**config.mk**
```make
export PLATFORM = asap7
export DESIGN_NAME = gen_stream_drain
export DESIGN_NICKNAME = d
export VERILOG_FILES = /design/src/rtl/gen_stream_pkg.sv /design/src/rtl/gen_stream_drain_fifo.sv /design/src/rtl/gen_stream_drain.sv
export SDC_FILE = /design/constraint.sdc
export NUM_CORES = 1
export LEC_CHECK = 0
export ABC_AREA = 1
export ABC_CLOCK_PERIOD_IN_PS = 1480
export BUFFER_PORTS_ARGS = -buffer_cell BUFx2_ASAP7_75t_R
export CAP_MARGIN = 20
export CORE_UTILIZATION = 40
export CORNER = BC
export CTS_BUF_LIST = BUFx8_ASAP7_75t_R
export DETAILED_ROUTE_END_ITERATION = 10
export HOLD_SLACK_MARGIN = 3.0
export PLACE_DENSITY_LB_ADDON = 0.08
export SLEW_MARGIN = 20
export SYNTH_ARGS = -nofsm -noshare
export SYNTH_HDL_FRONTEND = slang
export SYNTH_SLANG_ARGS = --single-unit
```
**constraint.sdc**
```tcl
# times in ps, capacitances in fF
create_clock -name _clock -period 1480 [get_ports _clock]
set_input_delay 222 -clock _clock [delete_from_list [all_inputs] [get_ports _clock]]
set_output_delay 222 -clock _clock [all_outputs]
set_load 1 [all_outputs]
```
**src/rtl/gen_stream_pkg.sv**
```systemverilog
// Shared types for the generator stream drain: FSM states, coordinate record and
// counter width, plus the saturating increment both run counters use.
package gen_stream_pkg;

    // Coordinate field width; the drain's WIDTH parameter is expected to match it.
    localparam int COORD_W = 32;
    localparam int COUNT_W = 16;

    typedef enum logic [1:0] {
        IDLE,
        LAUNCH,
        DRAIN,
        FLUSH
    } drain_state_e;

    typedef struct packed {
        logic signed [COORD_W-1:0] x;
        logic signed [COORD_W-1:0] y;
    } coord_t;

    function automatic logic [COUNT_W-1:0] sat_inc(input logic [COUNT_W-1:0] v);
        return (v == '1) ? v : v + 1'b1;
    endfunction

endpackage

```
**src/rtl/gen_stream_drain_fifo.sv**
```systemverilog
// Small synchronous FIFO of coordinates with a fall-through head; the caller never
// pushes when full nor pops when empty.
module coord_fifo
    import gen_stream_pkg::*;
#(
    parameter int DEPTH = 4
) (
    input  logic                   clk,
    input  logic                   rst,
    input  logic                   push,
    input  coord_t                 push_data,
    input  logic                   pop,
    output coord_t                 head,
    output logic                   empty,
    output logic                   full,
    output logic [$clog2(DEPTH):0] count
);

    localparam int PW = $clog2(DEPTH);

    coord_t        mem [DEPTH];
    logic [PW-1:0] wr_ptr;
    logic [PW-1:0] rd_ptr;

    // NOTE: storage is deliberately left out of reset; only pointers and count are
    // cleared, and nothing downstream looks at head while the FIFO is empty.
    always_ff @(posedge clk) begin
        if (push) mem[wr_ptr] <= push_data;
    end

    always_ff @(posedge clk or posedge rst) begin
        if (rst) begin
            wr_ptr <= '0;
            rd_ptr <= '0;
            count  <= '0;
        end else begin
            if (push) wr_ptr <= wr_ptr + 1'b1;
            if (pop)  rd_ptr <= rd_ptr + 1'b1;
            case ({push, pop})
                2'b10:   count <= count + 1'b1;
                2'b01:   count <= count - 1'b1;
                default: ;
            endcase
        end
    end

    assign head  = mem[rd_ptr];
    assign empty = (count == '0);
    assign full  = (count == (PW + 1)'(DEPTH));

endmodule

```
**src/rtl/gen_stream_drain.sv**
```systemverilog
// Launches a coordinate generator with latched arguments, buffers its samples,
// clips them to the framebuffer and issues pixel writes while tracking run counts.
module gen_stream_drain
    import gen_stream_pkg::*;
#(
    parameter int WIDTH      = COORD_W,
    parameter int FB_W       = 64,
    parameter int FB_H       = 64,
    parameter int FIFO_DEPTH = 4,
    localparam int AW        = $clog2(FB_W * FB_H)
) (
    input  logic                    _clock,
    input  logic                    _reset,
    input  logic                    cmd_valid,
    output logic                    cmd_ready,
    input  logic signed [WIDTH-1:0] cmd_a0,
    input  logic signed [WIDTH-1:0] cmd_a1,
    input  logic signed [WIDTH-1:0] cmd_a2,
    output logic                    gen_start,
    output logic signed [WIDTH-1:0] gen_a0,
    output logic signed [WIDTH-1:0] gen_a1,
    output logic signed [WIDTH-1:0] gen_a2,
    output logic                    gen_ready,
    input  logic                    gen_valid,
    input  logic                    gen_done,
    input  logic signed [WIDTH-1:0] gen_0,
    input  logic signed [WIDTH-1:0] gen_1,
    output logic                    fb_we,
    output logic [AW-1:0]           fb_addr,
    input  logic                    fb_stall,
    output logic                    busy,
    output logic                    run_done,
    output logic [COUNT_W-1:0]      pixel_count,
    output logic [COUNT_W-1:0]      clip_count
);

    localparam int XW = $clog2(FB_W);
    localparam int YW = $clog2(FB_H);
    localparam int CW = $clog2(FIFO_DEPTH) + 1;

    drain_state_e  state;
    coord_t        in_coord;
    coord_t        head;
    logic          fifo_empty;
    logic          fifo_full;
    logic [CW-1:0] fifo_count;
    logic          push;
    logic          pop;
    logic          head_valid;
    logic          in_range;

    assign in_coord = '{x: gen_0, y: gen_1};
    assign gen_ready = (state == DRAIN) && !fifo_full;
    assign push      = gen_valid && gen_ready;

    coord_fifo #(
        .DEPTH(FIFO_DEPTH)
    ) u_fifo (
        .clk      (_clock),
        .rst      (_reset),
        .push     (push),
        .push_data(in_coord),
        .pop      (pop),
        .head     (head),
        .empty    (fifo_empty),
        .full     (fifo_full),
        .count    (fifo_count)
    );

    // The write side runs in every state so FLUSH simply waits for it to drain.
    assign head_valid = !fifo_empty;
    assign in_range   = ($signed(head.x) >= 0) && ($signed(head.x) < FB_W) &&
                        ($signed(head.y) >= 0) && ($signed(head.y) < FB_H);
    assign fb_we      = head_valid && in_range;
    assign fb_addr    = fb_we ? {head.y[YW-1:0], head.x[XW-1:0]} : '0;
    assign pop        = head_valid && (!in_range || !fb_stall);

    assign cmd_ready = (state == IDLE) && !_reset;
    assign busy      = (state != IDLE);

    always_ff @(posedge _clock or posedge _reset) begin
        if (_reset) begin
            state       <= IDLE;
            gen_start   <= 1'b0;
            run_done    <= 1'b0;
            gen_a0      <= '0;
            gen_a1      <= '0;
            gen_a2      <= '0;
            pixel_count <= '0;
            clip_count  <= '0;
        end else begin
            // NOTE: pulses default low here so any set below lasts exactly one cycle.
            gen_start <= 1'b0;
            run_done  <= 1'b0;
            case (state)
                IDLE: begin
                    if (cmd_valid) begin
                        state     <= LAUNCH;
                        gen_start <= 1'b1;
                        gen_a0    <= cmd_a0;
                        gen_a1    <= cmd_a1;
                        gen_a2    <= cmd_a2;
                    end
                end
                LAUNCH: state <= DRAIN;
                DRAIN: begin
                    if (gen_done && gen_ready) state <= FLUSH;
                end
                FLUSH: begin
                    if (fifo_count == '0) begin
                        state    <= IDLE;
                        run_done <= 1'b1;
                    end
                end
                default: state <= IDLE;
            endcase

            if (state == LAUNCH) begin
                pixel_count <= '0;
                clip_count  <= '0;
            end else begin
                if (fb_we && !fb_stall) pixel_count <= sat_inc(pixel_count);
                if (pop && !in_range)   clip_count  <= sat_inc(clip_count);
            end
        end
    end

endmodule
```
# == Yosys cells after proc, flatten, opt, wreduce, memory -nomap -nowiden ==
# Memories as Yosys holds them, arrays and structs flattened.
# Cells that the tools add are included.
# word_totals
memories,1
word_cells,80
reg_bits,139
ram_bits,256
out_inout_bits,146
inputBits,166
# memory_table
memory,depth,width,rd,rd_ports_with_merged_regs,write_ports,line,rtl
u_fifo.mem,4,64,1,0,1,gen_stream_drain_fifo.sv:21,coord_t mem [DEPTH];
# classes
n_lt_le_gt_ge,4
eq_ne,13
n_addsub,6
n_reduce_logical,27
mux,18
# ops
op,count
$mux W16,6
$ge A32 B1 Y1 const B,2
$lt A32 B8 Y1 const B,2
$add A16 B1 Y16 const B,2
$eq A16 B16 Y1 const B,2
$mux W12,1
$logic_and A1 B1 Y1,11
$ne A2 B2 Y1 const B,4
$pmux W2 S4,1
$reduce_bool A2 Y1,4
$eq A2 B2 Y1 const B,3
$mux W1,6
$mux W2,3
$pmux W3 S2,1
$reduce_and A2 Y1,3
$logic_not A1 Y1,5
$add A2 B1 Y2 const B,2
$eq A2 B1 Y1 const B,2
$add A3 B1 Y3 const B,1
$eq A3 B3 Y1 const B,1
$logic_not A3 Y1,1
$reduce_and A3 Y1,1
$sub A3 B1 Y3 const B,1
$logic_not A2 Y1,1
other kinds (2),2

# == Depth between registers and ports, before layout ==
# Gate-level depths: netlist (run 1).
# An unclocked memory read counts as a cell.
# logic_depth
word_depth,11
depth_mapped,17
mapped_depth_nobuf,14

# == Cells and area by module ==
# A second synthesis (run 1) with hierarchy kept.
# unflattened
hier_cells,2159
hier_area_um2,286.555
# by_module_without_submodules
module,instances,area_per_inst_um2,seq_area_each_um2,cells_per_inst
coord_fifo,1,182.440,77.303,1384
gen_stream_drain,1,104.116,50.039,775

# == Least setup slack after synthesis (run 1) ==
# No wires, ideal clock.
# synth_path
path_type,in2out
start,input _reset
end,output cmd_ready
n_path_buf,0
required_time_ps,1258.0
cell_stages,2
slack_ps,674.5
arrival_time_ps,583.5
cell_sequence,INVx1 -> AND3x1
# synth_between
elab_chain_len,2
# synth_rtl
item,line,rtl
from (decl),gen_stream_drain.sv:13,"input logic _reset,"
$logic_not A1 Y1 (no line),-,
$logic_and A1 B1 Y1,gen_stream_drain.sv:78,assign cmd_ready = (state == IDLE) && !_reset;
to (decl),gen_stream_drain.sv:15,"output logic cmd_ready,"
# Every way passes these cells.

# == Final worst setup path (run 1) ==
# layout_path
start,register u_fifo.rd_ptr[0]
end,output fb_addr[0]
# layout_between
elab_chain_len,7
elab_cells_between_ends,10
cone_classes,4 x order compare; 1 x mux; 4 x reduce/logical; 1 x memory
# layout_rtl
item,line,rtl
from (decl),gen_stream_drain_fifo.sv:23,logic [PW-1:0] rd_ptr;
from (signal assigned),gen_stream_drain_fifo.sv:38,if (pop) rd_ptr <= rd_ptr + 1'b1;
$mem_v2 Z4 W64 *,-,
$ge A32 B1 Y1 or $lt A32 B8 Y1 (tied branches),gen_stream_drain.sv:72,assign in_range = ($signed(head.x) >= 0) && ($signed(head.x) < FB_W) &&
$logic_and A1 B1 Y1 (2 in a row),gen_stream_drain.sv:72,
$logic_and A1 B1 Y1,gen_stream_drain.sv:73,($signed(head.y) >= 0) && ($signed(head.y) < FB_H);
$logic_and A1 B1 Y1,gen_stream_drain.sv:74,assign fb_we = head_valid && in_range;
$mux W12 *,gen_stream_drain.sv:75,"assign fb_addr = fb_we ? {head.y[YW-1:0], head.x[XW-1:0]} : '0;"
to (decl),gen_stream_drain.sv:29,"output logic [AW-1:0] fb_addr,"
# Mark *: on every way between the ends. The rest lies on a longest branch, timed or not.

==> results.md, run 1 <==
- Status: completed
- Dpl hpwl: 3.86 mm
- Largest family of logic cells by synthesized area: simple AND/OR/NAND/NOR gates
- Gr ovfl total: 0
- Chip Height: 27.2 um
- Skew final: 4.41 ps
- Count of unique library cells instantiated by Yosys: 33
- LEAKAGE: 156 nW
- Wirelength per Cell: 2.14 um
- Post-synthesis adder-cell area fraction: 0
- Max-cap check violation count: 0
- Setup WS pre-CTS: 901 ps
- Vias post-DR: 16200
- DRT antenna net count: 0
- Worst path arrival time: 373 ps
- Rows: 92
- 1st-iter DRT viols: 283
- Worst-Margin Slew: 262 ps
- CTS Buf Count: 47
- PwrDens: 6400 nW/um^2
- DR vias/cell: 6.43
- YS warnings: 1
- Starting density of the core: 0.406
- Max clock buf depth: 3
- Total negative slack: 0 ps
- Hold Buf Count CTS: 0
- Fin nets: 2423
- Power Total: 0.00189 W
- Seq/Total Area, Yosys: 0.503
- WHS: 44.8 ps
- Hold/Removal Path Class: flop to flop
- Setup CP Type: flop to output port
- Mean area per synthesized cell: 0.138 sq um
- CTS tree: built
- Final hold vios: 0
- Gp weighted congestion: 0.573
- Final Setup Violations: 0
- Final Slew Violations: 0
- Crit end category: output port
- GRT Total Usage: 0.0869
- M4 WL post-DR: 579 um
- Final WL: 5.40 mm
- Final core area utilization: 0.472
- Largest net degree at the start of global routing: 131
- Area Growth Syn to Fin: 16.4%
- Critical Path Fanout Max: 33
- Hold Path Stages: 2
- First-pass GRT wire length: 8.22 mm
- CTS Sinks: 395
- H-tree depth: 2
- Die extent in x: 27.2 um
- Final WS setup: 885 ps
- Post-synthesis simple-gate area fraction: 0.239
- CP Launch Type: flop
- DRT Pass-1 Iters: 4
- M2 WL: 2.34 mm
- Port Buf Inserts: 311
- FMAX: 1680 MHz
- CTS clk-pin slew, worst paths: 11 ps
- Slew headroom: 0.180
- FF-to-FF path depth: 8
- I/O pins: 312
- Cells after Synth: 1840
- Diode count: 0
- Vias in the first global route: 14800
- Compound-Gate Fraction of Synth Area: 0.191
- RSZ-0062 raised after global routing: no
- Core area: 624 sq um
- Root Buffer: BUFx8
- Post-CTS Setup Bufs: 0
- Post-CTS sizing: 0
- Total die area: 738 sq um
- Final period util: 0.402
- Post-layout min period: 595 ps
- Cell Area, Synth: 253 sq um
- Residual DRC: 0
- Worst-skew pair later-pin latency: 66 ps
- Area share of xor/xnor cells in the synthesized design: 0.00380
- VDD IR max: 1.65 mV
- WL M3: 2.24 mm
- Share of cells above drive strength 1: 0.255
- CP required: 1258 ps
- FF+latch count, synth: 395
-- state kept, by name (all words and copies together) (netlist names), 2 cells and up --
register / count
clip_count: 16
gen_a0: 32
gen_a1: 32
gen_a2: 32
pixel_count: 16
state: 2
u_fifo.count: 3
u_fifo.mem: 256
u_fifo.rd_ptr: 2
u_fifo.wr_ptr: 2
-- Yosys cell counts, drive strengths merged --
cell type  count  area [sq um]
NOR2         340          30.5
NAND2        260          23.2
DFFHQN       256          74.6
AO21         253          22.1
INV          193          8.59
OA21         140          14.3
DFFASRHQN    139          52.7
BUF           94          7.42
AOI21         63          7.35
OAI21         37          4.32
AND3          17          1.50
AND2          16          1.46
NAND3         12          2.19
NOR3           5          1.06
XOR2           5         0.802
OR3            3         0.262
AND4           2         0.204
AO221          1         0.146
AOI211         1         0.175
OR4            1         0.102
TIEHI          1        0.0437
XNOR2          1         0.160
-- power by group --
part	internal (W)	leakage (nW)	switching, W	total [W]
combinational	0.000374	93.4	0.000317	0.000691
clock	0.000171	8.91	0.000145	0.000316
sequential	0.000725	53.7	0.000155	0.000880
total	0.00127	156	0.000617	0.00189
-- layer usage --
layer / share of wire / global-route usage / up-vias
M2: 0.43 / 0.219 / 8760
M6: 0 / 0 / 0
M3: 0.41 / 0.150 / 734
M4: 0.11 / 0.0350 / 215
M7: 0 / 0 / -
M1: - / - / 6495
M5: 0.045 / 0.0269 / 0
-- area by class of cell --
cell class                      count  area [sq um]
Sequential cell                   395           127
Clock inverter                     27          1.27
Tap cell                          231          6.74
Clock buffer                       55          9.62
Inverter                          193          8.62
Multi-Input combinational cell   1157           110
Fill cell                        3228           329
Timing Repair Buffer              324          24.8
Tie cell                          139          6.08
-- metrics by stage --
| stage | instance area [sq um] | instances |
|---|---|---|
| after CTS | 294 | 2518 |
| after floorplan | 259 | 1978 |
| after global routing | 295 | 2521 |
| after global placement | 283 | 2434 |
| final | 295 | 2521 |
| after detailed placement | 283 | 2436 |
-- cell families after synthesis --
family | after synthesis
other | 1
XOR/XNOR | 6
buffers and inverters | 287
flip-flops | 395
AO/OA/AOI/OAI | 495
AND/OR/NAND/NOR | 656
-- path summary, 6_finish.rpt --
| path | slack, ps | startpoint | to |
|---|---|---|---|
| setup / recovery | 885 | u_fifo.rd_ptr[0]$_DFFE_PP0P_ | fb_addr[0] |
| hold / removal | 45 | u_fifo.mem[3][7]$_DFFE_PP_ | u_fifo.mem[3][7]$_DFFE_PP_ |
| setup reg to reg | 1095 | u_fifo.count[0]$_DFFE_PP0P_ | u_fifo.mem[3][44]$_DFFE_PP_ |
| hold reg to reg | 45 | u_fifo.mem[3][7]$_DFFE_PP_ | u_fifo.mem[3][7]$_DFFE_PP_ |
| max in group asynchronous | 1153 | _reset | gen_a1[24]$_DFFE_PP0P_ |
| min in group asynchronous | 168 | _reset | clip_count[1]$_DFFE_PP0P_ |
-- cell usage in the layout (no fill, tap or decap), drive strengths merged, types with 3 or more instances in the layout --
cell type / n
TIEHI: 139
AO21: 253
INV: 220
NOR2: 340
NAND2: 260
OAI21: 37
AOI21: 63
AND2: 16
BUF: 379
DFFASRHQN: 139
NOR3: 5
XOR2: 5
OA21: 140
DFFHQN: 256
OR3: 3
NAND3: 12
AND3: 17
-- worst max-delay path: stages, from the launching register on --
cell and delay (ps):
DFFASRHQNx1 39, BUFx3 39, INVx4 44, AND2x2 32, NAND3x1 14, AOI21x1 11, INVx1 9, NOR2x1 13
NAND2x2 11, AOI21x1 18, BUFx6f 22, OA21x2 17, BUFx2 14
(Power assumes the default switching activity.)
==> run 2, diff against run 1 <==
--- a/config.mk
+++ b/config.mk
@@ -5,8 +5,8 @@
 export SDC_FILE = /design/constraint.sdc
 export NUM_CORES = 1
 export LEC_CHECK = 0
-export ABC_AREA = 1
-export ABC_CLOCK_PERIOD_IN_PS = 1480
+export ABC_AREA = 0
+export ABC_CLOCK_PERIOD_IN_PS = 500
 export BUFFER_PORTS_ARGS = -buffer_cell BUFx2_ASAP7_75t_R
 export CAP_MARGIN = 20
 export CORE_UTILIZATION = 40
==> constraint.sdc (replaced) <==
# times in ps, capacitances in fF
create_clock -name _clock -period 500 [get_ports _clock]
set_input_delay 75 -clock _clock [delete_from_list [all_inputs] [get_ports _clock]]
set_output_delay 75 -clock _clock [all_outputs]
set_load 1 [all_outputs]
==> run 2 against run 1 <==
Compared with the run above: wire length grew 5.7%; via count grew 2.2%; clock skew grew 0.86 ps; non-clock buffer count grew 5; final cell count shrank 7.7%; register-to-register slack lost 920 ps; sequential share of layout area grew 2.2 points; synthesized cell count shrank 7.4%; die area shrank 5.0%; combinational power grew to 3.1 times the previous value; worst hold slack lost 23 ps; flip-flop and latch count is the same; critical path type unchanged; highest routed layer unchanged.
==> results.md, run 2 <==
- Max-cap check violation count: 0 (unchanged)
- WHS: 22.0 ps (-22.8 ps)
- Commonest cells after routing, fill and taps aside: 380 x AO21x1, 311 x BUFx2, 266 x NOR2x1
- Worst path top cell family by delay: compound AO/OA/AOI/OAI gates
- Post-CTS sizing: 0 (unchanged)
- Max clock buf depth: 3 (unchanged)
- YS warnings: 1 (unchanged)
- Slew headroom: 0.345 (+0.164)
- Critical Path Fanout Max: 18 (-45%)
- CP required: 425 ps (-833 ps)
- Die extent in x: 26.5 um (-2.6%)
- CP Launch Type: flop
- Cells after Synth: 1704 (-7.4%)
- VDD IR max: 3.66 mV (+120%)
- Total die area: 700 sq um (-5.0%)
- Most used routing layer: M2
- Dominant cells by area after synthesis: DFFHQNx1 31%, DFFASRHQNx1 22%, AO21x1 14%
- GRT Total Usage: 0.0956 (+0.00872)
- FMAX: 2500 MHz
- Worst-skew pair later-pin latency: 67 ps (about the same)
- First-pass GRT wire length: 8.54 mm (+4.0%)
- Slowest cell on crit path: OA21x2
- DR vias/cell: 7.11 (+11%)
- Power Total: 0.00571 W (+200%)
- Fin nets: 2279 (-5.9%)
- Share of cells above drive strength 1: 0.274 (+0.0192)
- Hold/Removal Path Class: primary input to async pin
- Most used cell, CP: OA21x2
- Root Buffer: BUFx8
- Final period util: 0.801
- Seq/Total Area, Yosys: 0.532 (+0.0289)
- Starting density of the core: 0.404 (-0.00225)
- Hold Buf Count CTS: 0 (unchanged)
- Synth Flop Type: DFFHQNx1
- Area Growth Syn to Fin: 17.0%
- Share of flip-flops with an asynchronous set or reset: 0.352 (unchanged)
- Total negative slack: 0 ps (unchanged)
- Final WL: 5.71 mm (+5.7%)
- RSZ-0062 raised after global routing: no
- CTS Buf Count: 48 (+2.1%)
- Rows: 90 (-2.2%)
- Residual DRC: 0 (unchanged)
- Final hold vios: 0 (unchanged)
- GR Util M3: 0.175 (+0.0246)
- Skew final: 5.27 ps (+0.860 ps)
- Cell accounting for the most synthesized area: DFFHQNx1
- Vias post-DR: 16600 (+2.2%)
- Vias in the first global route: 15000 (+0.90%)
- 1st-iter DRT viols: 390 (+38%)
- Fillers: 3093 (-4.2%)
- FF+latch count, synth: 395 (unchanged)
- Dpl hpwl: 4.07 mm (+5.4%)
- Post-layout min period: 401 ps
- Largest net degree at the start of global routing: 77 (-41%)
- WL M3: 2.51 mm (+12%)
- Chip Height: 26.5 um (-2.6%)
- CTS tree: built
- CTS clk-pin slew, worst paths: 12 ps (about the same)
- Count of unique library cells instantiated by Yosys: 36 (+9.1%)
- I/O pins: 312 (unchanged)
- Worst Path Buf+Inv: 2 (-3)
- Post-synth top cells: 380 x AO21x1, 266 x NOR2x1, 256 x DFFHQNx1
- Final Setup Violations: 0 (unchanged)
- Mean area per synthesized cell: 0.141 sq um (+2.1%)
- Diode count: 0 (unchanged)
- Finished Layout Cells: 2328 (-7.7%)
- M4 WL post-DR: 611 um (+5.5%)
- Max reg flops: 256 (unchanged)
- Port Buf Inserts: 311 (unchanged)
- Setup CP Type: flop to output port
- Commonest non-fill, non-tap cell in the layout: AO21x1
- Worst-Margin Slew: 210 ps (-52.6 ps)
- Wirelength per Cell: 2.45 um (+14%)
- Largest Register: u_fifo.mem
- DRT antenna net count: 0 (unchanged)
- CTS Sinks: 395 (unchanged)
- Crit end category: output port
- Worst path arrival time: 326 ps (-47 ps)
- Most instantiated library cell after synthesis: AO21x1
- Post-synth top area share: 0.312 (+0.0169)
- GR Util M4: 0.0404 (+0.00543)
- PwrDens: 20400 nW/um^2 (+220%)
- DRT Pass-1 Iters: 4 (unchanged)
- Post-CTS Setup Bufs: 0 (unchanged)
- Placed Cells: 2243 (-7.9%)
- LEAKAGE: 149 nW (-4.3%)
- Status: completed
- Gp weighted congestion: 0.576 (+0.37%)
- CP Cell Sequence: INVx1 > AND5x1 > NAND3x1 > AOI221x1 > OA21x2 > OA21x2 > BUFx2
- Cell Area, Synth: 239 sq um (-5.4%)
- Core area: 593 sq um (-4.9%)
- Largest stage delay on the critical path: 45 ps (about the same)
- M2 WL: 2.37 mm (+1.3%)
- Gr ovfl total: 0 (unchanged)
- H-tree depth: 2 (unchanged)
- Final Slew Violations: 0 (unchanged)
- Global Route M2 Usage: 0.233 (+0.0137)
run 2: changes by cell type in the layout (fill, tap and decap cells not counted), moves of 7 or more:
cell,before,now
NAND2x2,9,2
OAI21x1,37,3
NAND2x1,251,50
OA211x2,0,32
AND3x1,15,37
NOR2x2,15,0
AND4x1,2,41
OA21x2,140,119
AOI21x1,63,12
AO21x1,253,380
AND5x1,0,19
NOR2x1,325,266
INVx1,208,186
run 2: cells by family after synthesis:
kind of cell	share of synthesized area
compound gates	0.219
flops	0.532
simple gates	0.180
xor+xnor	0.00402
buf+inv	0.0655
other cells	0.000183
run 2: tightest hold or removal path, stage by stage:
cell and delay, ps:
BUFx2 14, INVx3 6, BUFx16f 16
run 2: worst paths after layout:
check / to / depth (start not counted) / start / slack [ps]
min in group _clock: gen_a1[24]$_DFFE_PP0P_ / 2 / cmd_a1[24] / 22
max reg2reg: u_fifo.mem[3][19]$_DFFE_PP_ / 7 / u_fifo.count[0]$_DFFE_PP0P_ / 172
min reg2reg: pixel_count[11]$_DFFE_PP0P_ / 1 / pixel_count[11]$_DFFE_PP0P_ / 42
max in group asynchronous: pixel_count[11]$_DFFE_PP0P_ / 4 / _reset / 384
min: gen_a0[28]$_DFFE_PP0P_ / 3 / _reset / 22
max: fb_addr[5] / 7 / u_fifo.rd_ptr[0]$_DFFE_PP0P_ / 99
run 2: layout make-up:
class                           instances  area [sq um]  area share
Sequential cell                       395           127       0.455
Multi-Input combinational cell       1025          96.9       0.346
Timing Repair Buffer                  329          25.2      0.0899
Clock buffer                           59          10.3      0.0368
Inverter                              175          7.70      0.0275
Tie cell                              139          6.08      0.0217
Tap cell                              180          5.25      0.0187
Clock inverter                         26          1.41     0.00505
run 2: layer usage:
layer	share of wire	vias to the layer above
M1	-	6374
M2	0.41	9029
M3	0.44	910
M4	0.11	242
M5	0.038	0
M6	0	0
M7	0	-
run 2: report_power, final:
part	leakage, nW	internal, W	switching [W]
clock network	9.71	0.000545	0.000441
logic	83.8	0.00119	0.000971
registers	55.8	0.00220	0.000366
total	149	0.00393	0.00178
run 2: per-stage QoR:
step / utilization / worst slack, ps / instance area (sq um)
4_1_cts: 0.472 / 95.3 / 280
3_5_place_dp: 0.453 / 169 / 268
6_report: 0.472 / 99.3 / 280
5_1_grt: 0.472 / 85.1 / 280
2_1_floorplan: - / 166 / 245
3_3_place_gp: 0.452 / 173 / 268
